<file path="config.mk">
export PLATFORM = asap7
export DESIGN_NAME = heading_sender_flat
export DESIGN_NICKNAME = d
export VERILOG_FILES = /design/src/rtl/heading_pkg.sv /design/src/rtl/heading_sender_if.sv /design/src/rtl/heading_cmd_fifo.sv /design/src/rtl/heading_sender.sv /design/src/flat_wrapper.sv
export SDC_FILE = /design/constraint.sdc
export NUM_CORES = 1
export LEC_CHECK = 0
export BUFFER_PORTS_ARGS = -buffer_cell BUFx2_ASAP7_75t_R
export CORE_MARGIN = 2
export CORE_UTILIZATION = 30
export CORNER = BC
export DETAILED_ROUTE_END_ITERATION = 16
export GPL_ROUTABILITY_DRIVEN = 1
export PLACE_DENSITY = 0.51
export SYNTH_ARGS = -nofsm -noshare
export SYNTH_HDL_FRONTEND = slang
export SYNTH_SLANG_ARGS = --single-unit
</file>
<file path="constraint.sdc">
# times in ps, capacitances in fF
create_clock -name clock -period 499 [get_ports clock]
set_input_delay 149.7 -clock clock [delete_from_list [all_inputs] [get_ports clock]]
set_output_delay 149.7 -clock clock [all_outputs]
set_load 10 [all_outputs]
</file>
<file path="src/rtl/heading_pkg.sv">
// Shared types and constants for the heading key-sequencing transmitter.
package heading_pkg;
  localparam int WORD_W = 8;
  localparam int VAL_W  = 7;

  localparam logic TARGET_P = 1'b0;
  localparam logic TARGET_Q = 1'b1;

  typedef enum logic [2:0] {
    S_IDLE = 3'd0,
    S_REQ  = 3'd1,
    S_GAP  = 3'd2,
    S_CONF = 3'd3,
    S_HOLD = 3'd4
  } state_e;

  // Heading inputData layout: target selects P/Q in the top bit.
  function automatic logic [WORD_W-1:0] pack_cmd(logic target, logic [VAL_W-1:0] value);
    return {target, value};
  endfunction
endpackage

</file>
<file path="src/rtl/heading_sender_if.sv">
// Command handshake between a host driver and heading_sender.
interface heading_sender_if;
  import heading_pkg::*;
  logic             cmd_valid;
  logic             cmd_target;
  logic [VAL_W-1:0] cmd_value;
  logic             cmd_ready;

  modport master (output cmd_valid, cmd_target, cmd_value, input cmd_ready);
  modport slave  (input cmd_valid, cmd_target, cmd_value, output cmd_ready);
endinterface

</file>
<file path="src/rtl/heading_cmd_fifo.sv">
// Small command FIFO; pointers carry an extra wrap bit to tell full from empty.
module heading_cmd_fifo #(
  parameter int DEPTH = 4,
  parameter int WIDTH = 8
) (
  input  logic                     clock,
  input  logic                     reset_n,
  input  logic                     push,
  input  logic [WIDTH-1:0]         din,
  input  logic                     pop,
  output logic [WIDTH-1:0]         dout,
  output logic                     full,
  output logic                     empty,
  output logic [$clog2(DEPTH):0]   count
);
  localparam int AW = $clog2(DEPTH);

  logic [AW:0]      wr_q, wr_d, rd_q, rd_d;
  logic [WIDTH-1:0] mem_q [DEPTH];
  logic [WIDTH-1:0] mem_d [DEPTH];
  logic             push_ok, pop_ok;

  assign full    = (wr_q[AW] != rd_q[AW]) && (wr_q[AW-1:0] == rd_q[AW-1:0]);
  assign empty   = (wr_q == rd_q);
  assign count   = wr_q - rd_q;
  assign dout    = mem_q[rd_q[AW-1:0]];
  // Full refuses a push even when a pop happens in the same cycle.
  assign push_ok = push && !full;
  assign pop_ok  = pop && !empty;

  always_comb begin
    mem_d = mem_q;
    wr_d  = wr_q;
    rd_d  = rd_q;
    if (push_ok) begin
      mem_d[wr_q[AW-1:0]] = din;
      wr_d = wr_q + (AW+1)'(1);
    end
    if (pop_ok) rd_d = rd_q + (AW+1)'(1);
  end

  always_ff @(posedge clock or negedge reset_n) begin
    if (!reset_n) begin
      wr_q <= '0;
      rd_q <= '0;
    end else begin
      wr_q <= wr_d;
      rd_q <= rd_d;
    end
  end

  always_ff @(posedge clock) mem_q <= mem_d;
endmodule

</file>
<file path="src/rtl/heading_sender.sv">
// Replays queued P/Q write commands as request / gap / confirm / hold key sequences.
module heading_sender
  import heading_pkg::*;
#(
  parameter int FIFO_DEPTH  = 4,
  parameter int GAP_CYCLES  = 2,
  parameter int HOLD_CYCLES = 1
) (
  input  logic                         clock,
  input  logic                         reset_n,
  heading_sender_if.slave              cmd,
  output logic                         request,
  output logic                         confirm,
  output logic [WORD_W-1:0]            data_out,
  output logic                         busy,
  output logic                         done,
  output logic [$clog2(FIFO_DEPTH):0]  fifo_count
);
  localparam int CNT_MAX = (GAP_CYCLES > HOLD_CYCLES) ? GAP_CYCLES : HOLD_CYCLES;
  localparam int CNT_W   = $clog2(CNT_MAX) + 1;
  localparam logic [CNT_W-1:0] GAP_LAST  = CNT_W'(GAP_CYCLES - 1);
  localparam logic [CNT_W-1:0] HOLD_LAST = CNT_W'(HOLD_CYCLES - 1);

  state_e              state_q, state_d;
  logic [CNT_W-1:0]    cnt_q, cnt_d;
  logic [WORD_W-1:0]   hold_q, hold_d;
  logic [WORD_W-1:0]   data_q, data_d;
  logic                request_q, request_d;
  logic                confirm_q, confirm_d;
  logic                done_q, done_d;
  logic [WORD_W-1:0]   fifo_dout;
  logic                fifo_full, fifo_empty, fifo_pop;

  assign cmd.cmd_ready = !fifo_full;
  assign fifo_pop      = (state_q == S_IDLE) && !fifo_empty;

  heading_cmd_fifo #(.DEPTH(FIFO_DEPTH), .WIDTH(WORD_W)) u_fifo (
    .clock   (clock),
    .reset_n (reset_n),
    .push    (cmd.cmd_valid),
    .din     (pack_cmd(cmd.cmd_target, cmd.cmd_value)),
    .pop     (fifo_pop),
    .dout    (fifo_dout),
    .full    (fifo_full),
    .empty   (fifo_empty),
    .count   (fifo_count)
  );

  always_comb begin
    state_d = state_q;
    cnt_d   = cnt_q;
    hold_d  = hold_q;
    unique case (state_q)
      S_IDLE: if (!fifo_empty) begin
        hold_d  = fifo_dout;
        state_d = S_REQ;
      end
      S_REQ: begin
        cnt_d   = '0;
        state_d = S_GAP;
      end
      S_GAP: if (cnt_q == GAP_LAST) state_d = S_CONF;
             else cnt_d = cnt_q + CNT_W'(1);
      S_CONF: begin
        cnt_d   = '0;
        state_d = S_HOLD;
      end
      S_HOLD: if (cnt_q == HOLD_LAST) state_d = S_IDLE;
              else cnt_d = cnt_q + CNT_W'(1);
      default: state_d = S_IDLE;
    endcase

    // Outputs are registered alongside the state so they line up with it.
    request_d = (state_d == S_REQ);
    confirm_d = (state_d == S_CONF);
    data_d    = (state_d == S_IDLE) ? '0 : hold_d;
    done_d    = (state_q == S_HOLD) && (state_d == S_IDLE);
  end

  always_ff @(posedge clock or negedge reset_n) begin
    if (!reset_n) begin
      state_q   <= S_IDLE;
      cnt_q     <= '0;
      hold_q    <= '0;
      data_q    <= '0;
      request_q <= 1'b0;
      confirm_q <= 1'b0;
      done_q    <= 1'b0;
    end else begin
      state_q   <= state_d;
      cnt_q     <= cnt_d;
      hold_q    <= hold_d;
      data_q    <= data_d;
      request_q <= request_d;
      confirm_q <= confirm_d;
      done_q    <= done_d;
    end
  end

  assign request  = request_q;
  assign confirm  = confirm_q;
  assign data_out = data_q;
  assign done     = done_q;
  assign busy     = (state_q != S_IDLE) || (fifo_count != '0);
endmodule
</file>
<file path="src/flat_wrapper.sv">
// flat-port wrapper written by rule: the top's interface ports become plain ports
module heading_sender_flat import heading_pkg::*;
#(
  parameter int FIFO_DEPTH  = 4,
  parameter int GAP_CYCLES  = 2,
  parameter int HOLD_CYCLES = 1
)
  (clock, reset_n, request, confirm, data_out, busy, done, fifo_count, cmd_cmd_valid, cmd_cmd_target, cmd_cmd_value, cmd_cmd_ready);
  heading_sender_if cmd_i ();
  input  logic clock;
  input  logic reset_n;
  output logic request;
  output logic confirm;
  output logic [WORD_W-1:0] data_out;
  output logic busy;
  output logic done;
  output logic [$clog2(FIFO_DEPTH):0] fifo_count;
  input wire logic [$bits(cmd_i.cmd_valid)-1:0] cmd_cmd_valid;
  input wire logic [$bits(cmd_i.cmd_target)-1:0] cmd_cmd_target;
  input wire logic [$bits(cmd_i.cmd_value)-1:0] cmd_cmd_value;
  output wire logic [$bits(cmd_i.cmd_ready)-1:0] cmd_cmd_ready;
  assign cmd_i.cmd_valid = cmd_cmd_valid;
  assign cmd_i.cmd_target = cmd_cmd_target;
  assign cmd_i.cmd_value = cmd_cmd_value;
  assign cmd_cmd_ready = cmd_i.cmd_ready;
  heading_sender #(.FIFO_DEPTH(FIFO_DEPTH), .GAP_CYCLES(GAP_CYCLES), .HOLD_CYCLES(HOLD_CYCLES)) u_core (.clock(clock), .reset_n(reset_n), .cmd(cmd_i), .request(request), .confirm(confirm), .data_out(data_out), .busy(busy), .done(done), .fifo_count(fifo_count));
endmodule
</file>
After elaboration in Yosys (flattened, before gate mapping)
Cells that the tools add are included.

Register bits after elaboration: 62. Input bits: 11. Output and inout port bits: 16. Logic and storage cells: 67.

Add/sub/neg operators: 4. $lt $le $gt $ge: 3. Equal/unequal tests: 12. Multiplexer cells: 16. Bitwise operators: 2. Reductions and logical operators: 17.

Operators with widths (number): 8-bit 2-to-1 mux (6); 32-bit bitwise mux (1); 8-bit binary-select mux with 2-bit select (1); 8-bit demux with 2-bit select (1); 3-bit one-hot mux with 5 select lines (1); 3-bit by 2-bit equality test with 1-bit output, second input constant (3); 3-bit 2-to-1 mux (3); 3-bit nonzero test (3); 3-bit by 1-bit adder with 3-bit output, second input constant (2); 3-bit by 1-bit equality test with 1-bit output, second input constant (2); 3-bit >= comparator, second input constant (2); 1-bit logical AND (6); 3-bit logical NOT (2); 2-bit NOT with 3-bit output (2); 2-bit one-hot mux with 3 select lines (1); 2-bit 2-to-1 mux (2); 2-bit != test, second input constant (2); 3-bit equality test (1); 3-bit equality test, second input constant (1); 3-bit by 1-bit < comparator with 1-bit output, second input constant (1); 3-bit AND reduction (1); 3-bit subtractor (1); 2-bit by 1-bit adder with 2-bit output, second input constant (1); 2-bit by 1-bit equality test with 1-bit output, second input constant (1); other kinds (6) (7).

Logic depth before layout (Yosys ltp)
Gate-level depths: netlist of the first run.

Depth in word-level cells: 7. Mapped depth: 7. Mapped depth without buffers: 5.

Hierarchy
A second synthesis of the first run with hierarchy kept.

Cell total of the unflattened synthesis: 301. Area, all modules: 43.463 um^2.

By module, submodules not included: heading_cmd_fifo (times used 1, cells each 196, area an instance 26.827 um^2, seq. area each 11.606 um^2); heading_sender (times used 1, cells each 105, area an instance 16.636 um^2, seq. area each 9.098 um^2).

Least setup slack after synthesis of the first run
Ideal clock, no wire load.

Path type: register to output. Start point: register u_core.u_fifo.wr_q[0]. End point: output fifo_count[1]. Arrival: 176.9 ps. Required time: 349.3 ps. Path slack: 172.4 ps. Cell stages (with the launch flop): 6. Buffers on the path: 2. Path through: DFFASRHQNx1 BUFx2 BUFx2 NAND2x1 FAx1 INVx1.

Cells in the longest elaborated chain, start to end: 1.

Ends and longest elaborated chain: start, declared (RTL line heading_cmd_fifo.sv:18) `logic [AW:0] wr_q, wr_d, rd_q, rd_d;`; start signal, assigned (RTL line heading_cmd_fifo.sv:47) `wr_q <= wr_d;`; 3-bit subtractor (RTL line heading_cmd_fifo.sv:25) `assign count = wr_q - rd_q;`; end, declared (RTL line flat_wrapper.sv:17) `output logic [$clog2(FIFO_DEPTH):0] fifo_count;`.

No other way between the ends.

Worst setup path in the final report of the first run
Start point: register u_core.u_fifo.rd_q[0]. End point: output fifo_count[2].

Cells in the longest elaborated chain, start to end: 1.

Ends and longest elaborated chain: start, declared (RTL line heading_cmd_fifo.sv:18); start signal, assigned (RTL line heading_cmd_fifo.sv:48) `rd_q <= rd_d;`; 3-bit subtractor (RTL line heading_cmd_fifo.sv:25).

No other way between the ends.

==> run metrics, run 1 <==
status finished clean; Finished Core Util 35.4%; DR DRC count 0; sequential share of the synthesized area 48.2%; Leak 0.0244 uW; CP arrival 249 ps; CTS tree done; placed insts 435; overall routing resource usage 3.83%; M4 usage 1.89%; worst slew pin tran 107 ps; die area 255 sq um; crit path max fanout 13; Pre-antenna DRT Iters 4; Sw Ratio 41.8%; post-route clock skew 2.58 ps; post-route design area 48.8 sq um; post-route ant nets 0; Setup Viol. Count Final 0; Power Total 1200 uW; final worst path period share 79.9%; Core Box Area 138 sq um; Final Hold Fails 0; NetSw 501 uW; final net count 372; Ys Warns 1; M2 Resource Use GR 9.32%; maxcap violations 0; number of global-route vias before repair 2419; global-route M3 utilization 6.52%; clock share of power 11.6%; CTS max path bufs 2; Slowest cell on crit path DFFASRHQNx1; Syn Inst Count 312; number of port buffers 26; postcts setup bufs 0; Pins Over Slew Limit 0; Placed Instance Area 47.2 sq um; max_slew headroom 66.6%; first-pass GRT wire length 1280 um; P_int 697 uW; H-tree depth 3; remaining global-route overflow 0; clock latency on the worst-skew pair 45 ps; register share of total power 33.7%; routed vias 2753; largest net degree at the start of global routing 31; P&R area growth vs syn 13.7%; Top Family by Delay on Critical Path flip-flops; power share of the combinational group 54.8%; clock sink count 62; Slowest Stage Delay on Critical Path 72 ps; critical path cell sequence INVx1 > NAND2x1 > FAx1 > XNOR2x2 > BUFx2; die width 16.0 um; Worst VDD drop 3.35 mV; async set or reset register ratio after synthesis 48.4%; Cell variety after synth 32; final-layout fill cell count 697; CP startpoint kind register; post-DP HPWL 566 um; Netlist Area Pre-Place 42.9 sq um; Syn Area/Cell 0.138 sq um; routed wire length 799 um; Setup TNS Final 0 ps; Max Freq 2510 MHz; diode count 0; cts repair resizes 0; Placer Congestion 0.530; clk root buf BUFx4; RSZ-0062 raised after global routing no; Layout Cells excl Fill 451; drt initial violations 118; Die Ht 16.0 um; CP Data Required Time 349 ps; ys flop type DFFHQNx1; Setup CP Type register to output port; CP Capture Type output port; drt wl/cell 1.77 um; DR vias/cell 6.10; Buf+Inv Stages, Crit Path 2; GRT busiest layer M2; Initial Util 31.1%; # rows 43; fraction of layout cells with a size suffix above 1 30.7%; crit path time final 399 ps; post-synthesis register bit count 62; IO Pins 27; cts bufs inserted 9; quantity of hold-fixing buffers added after cts 0; Power Density 24600 mW/mm^2; Reg clk slew, reported paths 15 ps; hold crit path type register to register
==> routing by layer <==
metal,vias to the layer above,routed length (um)
M1,1104,-
M2,1515,370
M3,117,348
M4,17,61
M5,0,18
M6,0,0
M7,-,0
==> per-stage QoR <==
stage	setup slack (ps)	hold slack, ps
after CTS	97.8	36.0
after floorplan	172	34.3
final	100	36.0
after global routing	88.3	36.8
after detailed placement	149	35.6
after global placement	150	35.6
==> worst paths after layout <==
check	start	end	slack [ps]	cells after the start
worst max-delay path	u_core.u_fifo.rd_q[0]	fifo_count[2]	100	5
worst min-delay path	u_core.u_fifo.mem_q[14]	u_core.u_fifo.mem_q[14]	36	1
worst max register to register	u_core.u_fifo.rd_q[0]	u_core.u_fifo.wr_q[2]	244	5
worst min register to register	u_core.u_fifo.mem_q[14]	u_core.u_fifo.mem_q[14]	36	1
max in group asynchronous	reset_n	u_core.hold_q[4]	356	1
min in group asynchronous	reset_n	u_core.u_fifo.wr_q[2]	113	1
==> power by group through the flow <==
stage          Clock (uW)  Sequential (uW)  Combinational (uW)
2_1_floorplan           0              387                 619
3_3_place_gp            0              410                 658
3_5_place_dp            0              410                 660
4_1_cts               142              404                 661
5_1_grt               147              409                 686
6_report              139              404                 656
==> synthesized netlist by cell type (4+ instances only) <==
master       instances  area, sq um
AND2x2              20         1.75
AND3x1               6        0.525
AO21x1              18         1.57
AO32x1              24         2.80
BUFx2               16         1.17
DFFASRHQNx1         30         11.4
DFFHQNx1            32         9.33
INVx1               63         2.76
NAND2x1             20         1.75
OA211x2             16         1.87
OA21x2              18         1.84
OR3x1                6        0.525
OR4x1                8        0.816
XNOR2x2              4        0.642
XOR2x2               4        0.642
==> cells in the final DEF, fill, tap and decap left out, types with 2 or more instances in the layout <==
cell         Yosys  layout
AND2x2          20      20
AND3x1           6       6
AND5x1           2       2
AO21x1          18      18
AO31x2           2       2
AO32x1          24      24
BUFx2           16      29
BUFx3            3       3
BUFx4            0       9
BUFx4f           0       2
DFFASRHQNx1     30      30
DFFHQNx1        32      32
INVx1           63      64
NAND2x1         20      20
NOR2x1           2       2
OA211x2         16      16
OA21x2          18      18
OAI21x1          3       3
OR3x1            6       6
OR4x1            8       8
TIEHIx1          1      30
XNOR2x1          3       3
XNOR2x2          4       4
XOR2x2           4       4
==> sequential cells by signal, summed over array words and instances, names as in the netlist, 2 cells and up <==
signal / cells
u_core.u_fifo.mem_q: 32
u_core.data_out: 8
u_core.hold_q: 8
u_core.state_q: 3
u_core.u_fifo.rd_q: 3
u_core.u_fifo.wr_q: 3
u_core.cnt_q: 2
==> final cells by class <==
type                       count  area [sq um]  area share (%)
clock inverter                 1        0.0437          0.0896
inverter                      64          2.83            5.80
multi-input combinational    164          17.6            36.2
tie                           30          1.31            2.69
clock buffer                  15          1.60            3.29
tap                           86          2.51            5.14
sequential                    62          20.7            42.4
timing repair buffer          29          2.16            4.42
==> cells by family (layout without fill, tap and decap cells) <==
kind of cell | after synthesis | in the layout | synth area share (%)
buffers and inverters | 85 | 109 | 10.6
AOI/OAI and AO/OA | 84 | 84 | 21.9
and+or+nand+nor | 68 | 68 | 14.5
DFF | 62 | 62 | 48.2
xor gates and xnor gates | 11 | 11 | 4.21
adders and majority gates | 1 | 1 | 0.475
other | 1 | 30 | 0.102
Power figures use the tool's default switching activity.
==> inputs of run 2 (changes only) <==
==> constraint.sdc (replaced) <==
# times in ps, capacitances in fF
create_clock -name clock -period 420 [get_ports clock]
set_input_delay 126 -clock clock [delete_from_list [all_inputs] [get_ports clock]]
set_output_delay 126 -clock clock [all_outputs]
set_load 10 [all_outputs]
==> run metrics, run 2 (synthesis gave the netlist of run 1 again) <==
final-layout fill cell count 693; quantity of hold-fixing buffers added after cts 0; Worst VDD drop 4.16 mV; post-route clock skew 2.84 ps; die area 255 sq um; Pins Over Slew Limit 0; Die Ht 16.0 um; post-route design area 49.1 sq um; IO Pins 27; multi-input combinational cell area 17.6 sq um; register area 20.7 sq um; post-route ant nets 0; final net count 373; commonest non-fill, non-tap cells in the layout 63 x INVx1, 32 x DFFHQNx1, 30 x DFFASRHQNx1, 30 x TIEHIx1, 27 x BUFx2; Top Family by Delay on Critical Path buffers and inverters; CP startpoint kind register; max_slew headroom 64.3%; first-pass GRT wire length 1300 um; Pre-antenna DRT Iters 4; worst slew pin tran 114 ps; clock sink count 62; CP Data Required Time 294 ps; DR DRC count 0; Setup Viol. Count Final 0; Power Density 29500 mW/mm^2; Layout Cells excl Fill 452; clk root buf BUFx4; post-DP HPWL 560 um; Final Hold Fails 0; diode count 0; wire length on M3 355 um; max reg flops 32; critical path cell sequence BUFx3 > INVx1 > FAx1 > XNOR2x2 > BUFx2; Setup TNS Final 0 ps; number of port buffers 26; largest net degree at the start of global routing 35; Setup CP Type register to output port; maxcap violations 0; Placed Instance Area 47.2 sq um; cts repair resizes 0; Initial Util 31.1%; remaining global-route overflow 0; crit path max fanout 21; postcts setup bufs 0; status finished clean; CTS max path bufs 2; P&R area growth vs syn 14.4%; most common cell after layout, fill and taps aside INVx1; Placer Congestion 0.535; M4 wire len 57 um; Slowest Stage Delay on Critical Path 40 ps; placed insts 436; M2 wire length 372 um; Leak 0.0248 uW; Biggest register u_core.u_fifo.mem_q; clock latency on the worst-skew pair 46 ps; final worst path period share 87.3%; Max Freq 2730 MHz; RSZ-0062 raised after global routing no; routed wire length 803 um; Core Box Area 138 sq um; H-tree depth 3; cts bufs inserted 9; Reg clk slew, reported paths 16 ps; CP Capture Type output port; drt wl/cell 1.78 um; Buf+Inv Stages, Crit Path 3; hold crit path type register to register; crit path time final 367 ps; DR vias/cell 6.16; Slowest cell on crit path DFFASRHQNx1; number of global-route vias before repair 2511; fraction of layout cells with a size suffix above 1 31.1%; routed vias 2784; die width 16.0 um; CTS tree done; # rows 43; overall routing resource usage 3.88%; CP arrival 241 ps; drt initial violations 40
## run 2: cell type report
| cell class | instances | area share (%) |
|---|---|---|
| Sequential cell | 62 | 42.2 |
| Multi-Input combinational cell | 164 | 35.9 |
| Inverter | 64 | 5.76 |
| Tap cell | 86 | 5.11 |
| Timing Repair Buffer | 30 | 4.57 |
| Clock buffer | 14 | 3.50 |
| Tie cell | 30 | 2.67 |
| Clock inverter | 2 | 0.297 |
## run 2: routing by layer
layer / GRT usage, % / part of all wire [%]
M7: 0 / 0
M6: 0 / 0
M5: 1.23 / 2.1
M4: 1.93 / 7.1
M3: 6.74 / 44
M2: 9.19 / 46
## run 2: path summary, 6_finish.rpt
kind	startpoint	endpoint	slack (ps)	cells past startpoint
max reg2reg	u_core.u_fifo.wr_q[0]	u_core.u_fifo.wr_q[2]	162	6
min in group asynchronous	reset_n	u_core.u_fifo.wr_q[2]	88	1
max in group asynchronous	reset_n	u_core.hold_q[3]	299	1
max	u_core.u_fifo.wr_q[1]	fifo_count[2]	53	5
min reg2reg	u_core.u_fifo.mem_q[14]	u_core.u_fifo.mem_q[14]	37	1
min	u_core.u_fifo.mem_q[14]	u_core.u_fifo.mem_q[14]	37	1
## run 2: where the power goes
part | total [uW] | internal (uW) | switching, uW
logic | 790 | 341 | 449
registers | 472 | 401 | 71.0
clock network | 185 | 103 | 82.3
total | 1450 | 845 | 602
## run 2: stage by stage
step                worst slack [ps]  hold WS [ps]  power (uW)  utilization [%]
global route                    40.5          37.2        1500             35.6
detailed placement               103          36.4        1270             34.2
CTS                             51.5          36.7        1460             35.6
finish                          53.3          36.9        1450             35.6
floorplan                        117          34.3        1200                -
global placement                 105          35.6        1270             34.2
==> inputs of run 3 (changes only) <==
--- a/config.mk
+++ b/config.mk
@@ -5,13 +5,13 @@
 export SDC_FILE = /design/constraint.sdc
 export NUM_CORES = 1
 export LEC_CHECK = 0
-export BUFFER_PORTS_ARGS = -buffer_cell BUFx2_ASAP7_75t_R
 export CORE_MARGIN = 2
 export CORE_UTILIZATION = 30
 export CORNER = BC
 export DETAILED_ROUTE_END_ITERATION = 16
+export DONT_BUFFER_PORTS = 1
 export GPL_ROUTABILITY_DRIVEN = 1
-export PLACE_DENSITY = 0.51
+export PLACE_DENSITY = 0.49
 export SYNTH_ARGS = -nofsm -noshare
 export SYNTH_HDL_FRONTEND = slang
 export SYNTH_SLANG_ARGS = --single-unit
==> constraint.sdc (replaced) <==
# times in ps, capacitances in fF
create_clock -name clock -period 430 [get_ports clock]
set_input_delay 129 -clock clock [delete_from_list [all_inputs] [get_ports clock]]
set_output_delay 129 -clock clock [all_outputs]
set_load 10 [all_outputs]
==> run metrics, run 3 (synthesis gave the netlist of run 1 again) <==
CP Data Required Time 301 ps; number of global-route vias before repair 2355; CP Capture Type output port; diode count 0; clock sink count 62; RSZ-0062 raised after global routing no; CTS tree done; maxcap violations 0; die area 255 sq um; clk root buf BUFx4; fraction of layout cells with a size suffix above 1 25.7%; most common cell after layout, fill and taps aside INVx1; DR DRC count 0; routed wire length 821 um; Placer Congestion 0.536; final worst path period share 89.1%; number of port buffers 0; post-DP HPWL 567 um; Max Freq 2610 MHz; IO Pins 27; register area 20.7 sq um; Setup Viol. Count Final 0; final net count 346; Core Box Area 138 sq um; crit path max fanout 13; Pins Over Slew Limit 0; cts repair resizes 0; worst slew pin tran 75.6 ps; # rows 43; post-route clock skew 2.91 ps; CP startpoint kind register; cts bufs inserted 9; status finished clean; Pre-antenna DRT Iters 4; Die Ht 16.0 um; Setup TNS Final 0 ps; largest net degree at the start of global routing 35; Reg clk slew, reported paths 17 ps; H-tree depth 3; crit path time final 383 ps; commonest non-fill, non-tap cells in the layout 63 x INVx1, 32 x DFFHQNx1, 30 x DFFASRHQNx1, 30 x TIEHIx1, 24 x AO32x1; routed vias 2673; Initial Util 31.1%; post-route design area 47.0 sq um; hold crit path type register to register; Placed Instance Area 45.3 sq um; P&R area growth vs syn 9.58%; post-route ant nets 0; Final Hold Fails 0; overall routing resource usage 3.97%; max reg flops 32; R2R Setup Slk 154 ps; clock latency on the worst-skew pair 47 ps; drt wl/cell 1.93 um; die width 16.0 um; CTS max path bufs 2; Biggest register u_core.u_fifo.mem_q; max_slew headroom 76.4%; multi-input combinational cell area 17.6 sq um; DR vias/cell 6.29; final-layout fill cell count 713; quantity of hold-fixing buffers added after cts 0; remaining global-route overflow 0; first-pass GRT wire length 1290 um; Setup CP Type register to output port; postcts setup bufs 0; CP arrival 254 ps; drt initial violations 87
run 3: per-stage QoR:
| step | setup slack, ps | instances | hold WS, ps | utilization, % |
|---|---|---|---|---|
| after global placement | 100 | 409 | 35.7 | 32.8 |
| final | 46.8 | 425 | 36.1 | 34.1 |
| after detailed placement | 98.5 | 409 | 35.9 | 32.8 |
| after CTS | 45.9 | 425 | 36.1 | 34.1 |
| after floorplan | 124 | 341 | 34.3 | - |
| after global routing | 36.8 | 425 | 38.0 | 34.1 |
run 3: final timing paths:
check | end | depth (start not counted) | start
min reg2reg | u_core.u_fifo.mem_q[14] | 1 | u_core.u_fifo.mem_q[14]
min | u_core.u_fifo.mem_q[14] | 1 | u_core.u_fifo.mem_q[14]
min in group asynchronous | u_core.u_fifo.wr_q[2] | 0 | reset_n
max in group asynchronous | u_core.hold_q[3] | 0 | reset_n
max | fifo_count[1] | 4 | u_core.u_fifo.rd_q[0]
max reg2reg | u_core.u_fifo.wr_q[2] | 5 | u_core.u_fifo.rd_q[0]
run 3: metal layers:
layer / routed length (um) / share of wire, % / track usage (%)
M7: 0 / 0 / 0
M6: 0 / 0 / 0
M5: 30 / 3.7 / 1.59
M4: 63 / 7.7 / 2.13
M3: 366 / 45 / 6.90
M2: 361 / 44 / 8.98
run 3: worst max-delay path: stages (launching register included):
cell and delay (ps):
DFFASRHQNx1 73, INVx1 36, NAND2x1 24, FAx1 34
INVx1 38
run 3: final cells by class:
| class | instances | area share, % |
|---|---|---|
| sequential | 62 | 44.0 |
| multi-input combinational | 164 | 37.5 |
| inverter | 64 | 6.01 |
| tap | 86 | 5.33 |
| clock buffer | 12 | 3.10 |
| tie | 30 | 2.79 |
| clock inverter | 4 | 0.713 |
| timing repair buffer | 3 | 0.558 |
Power of run 3 is not shown: default switching activity piles up to over one toggle a cycle in this logic, so the estimate is an artifact.
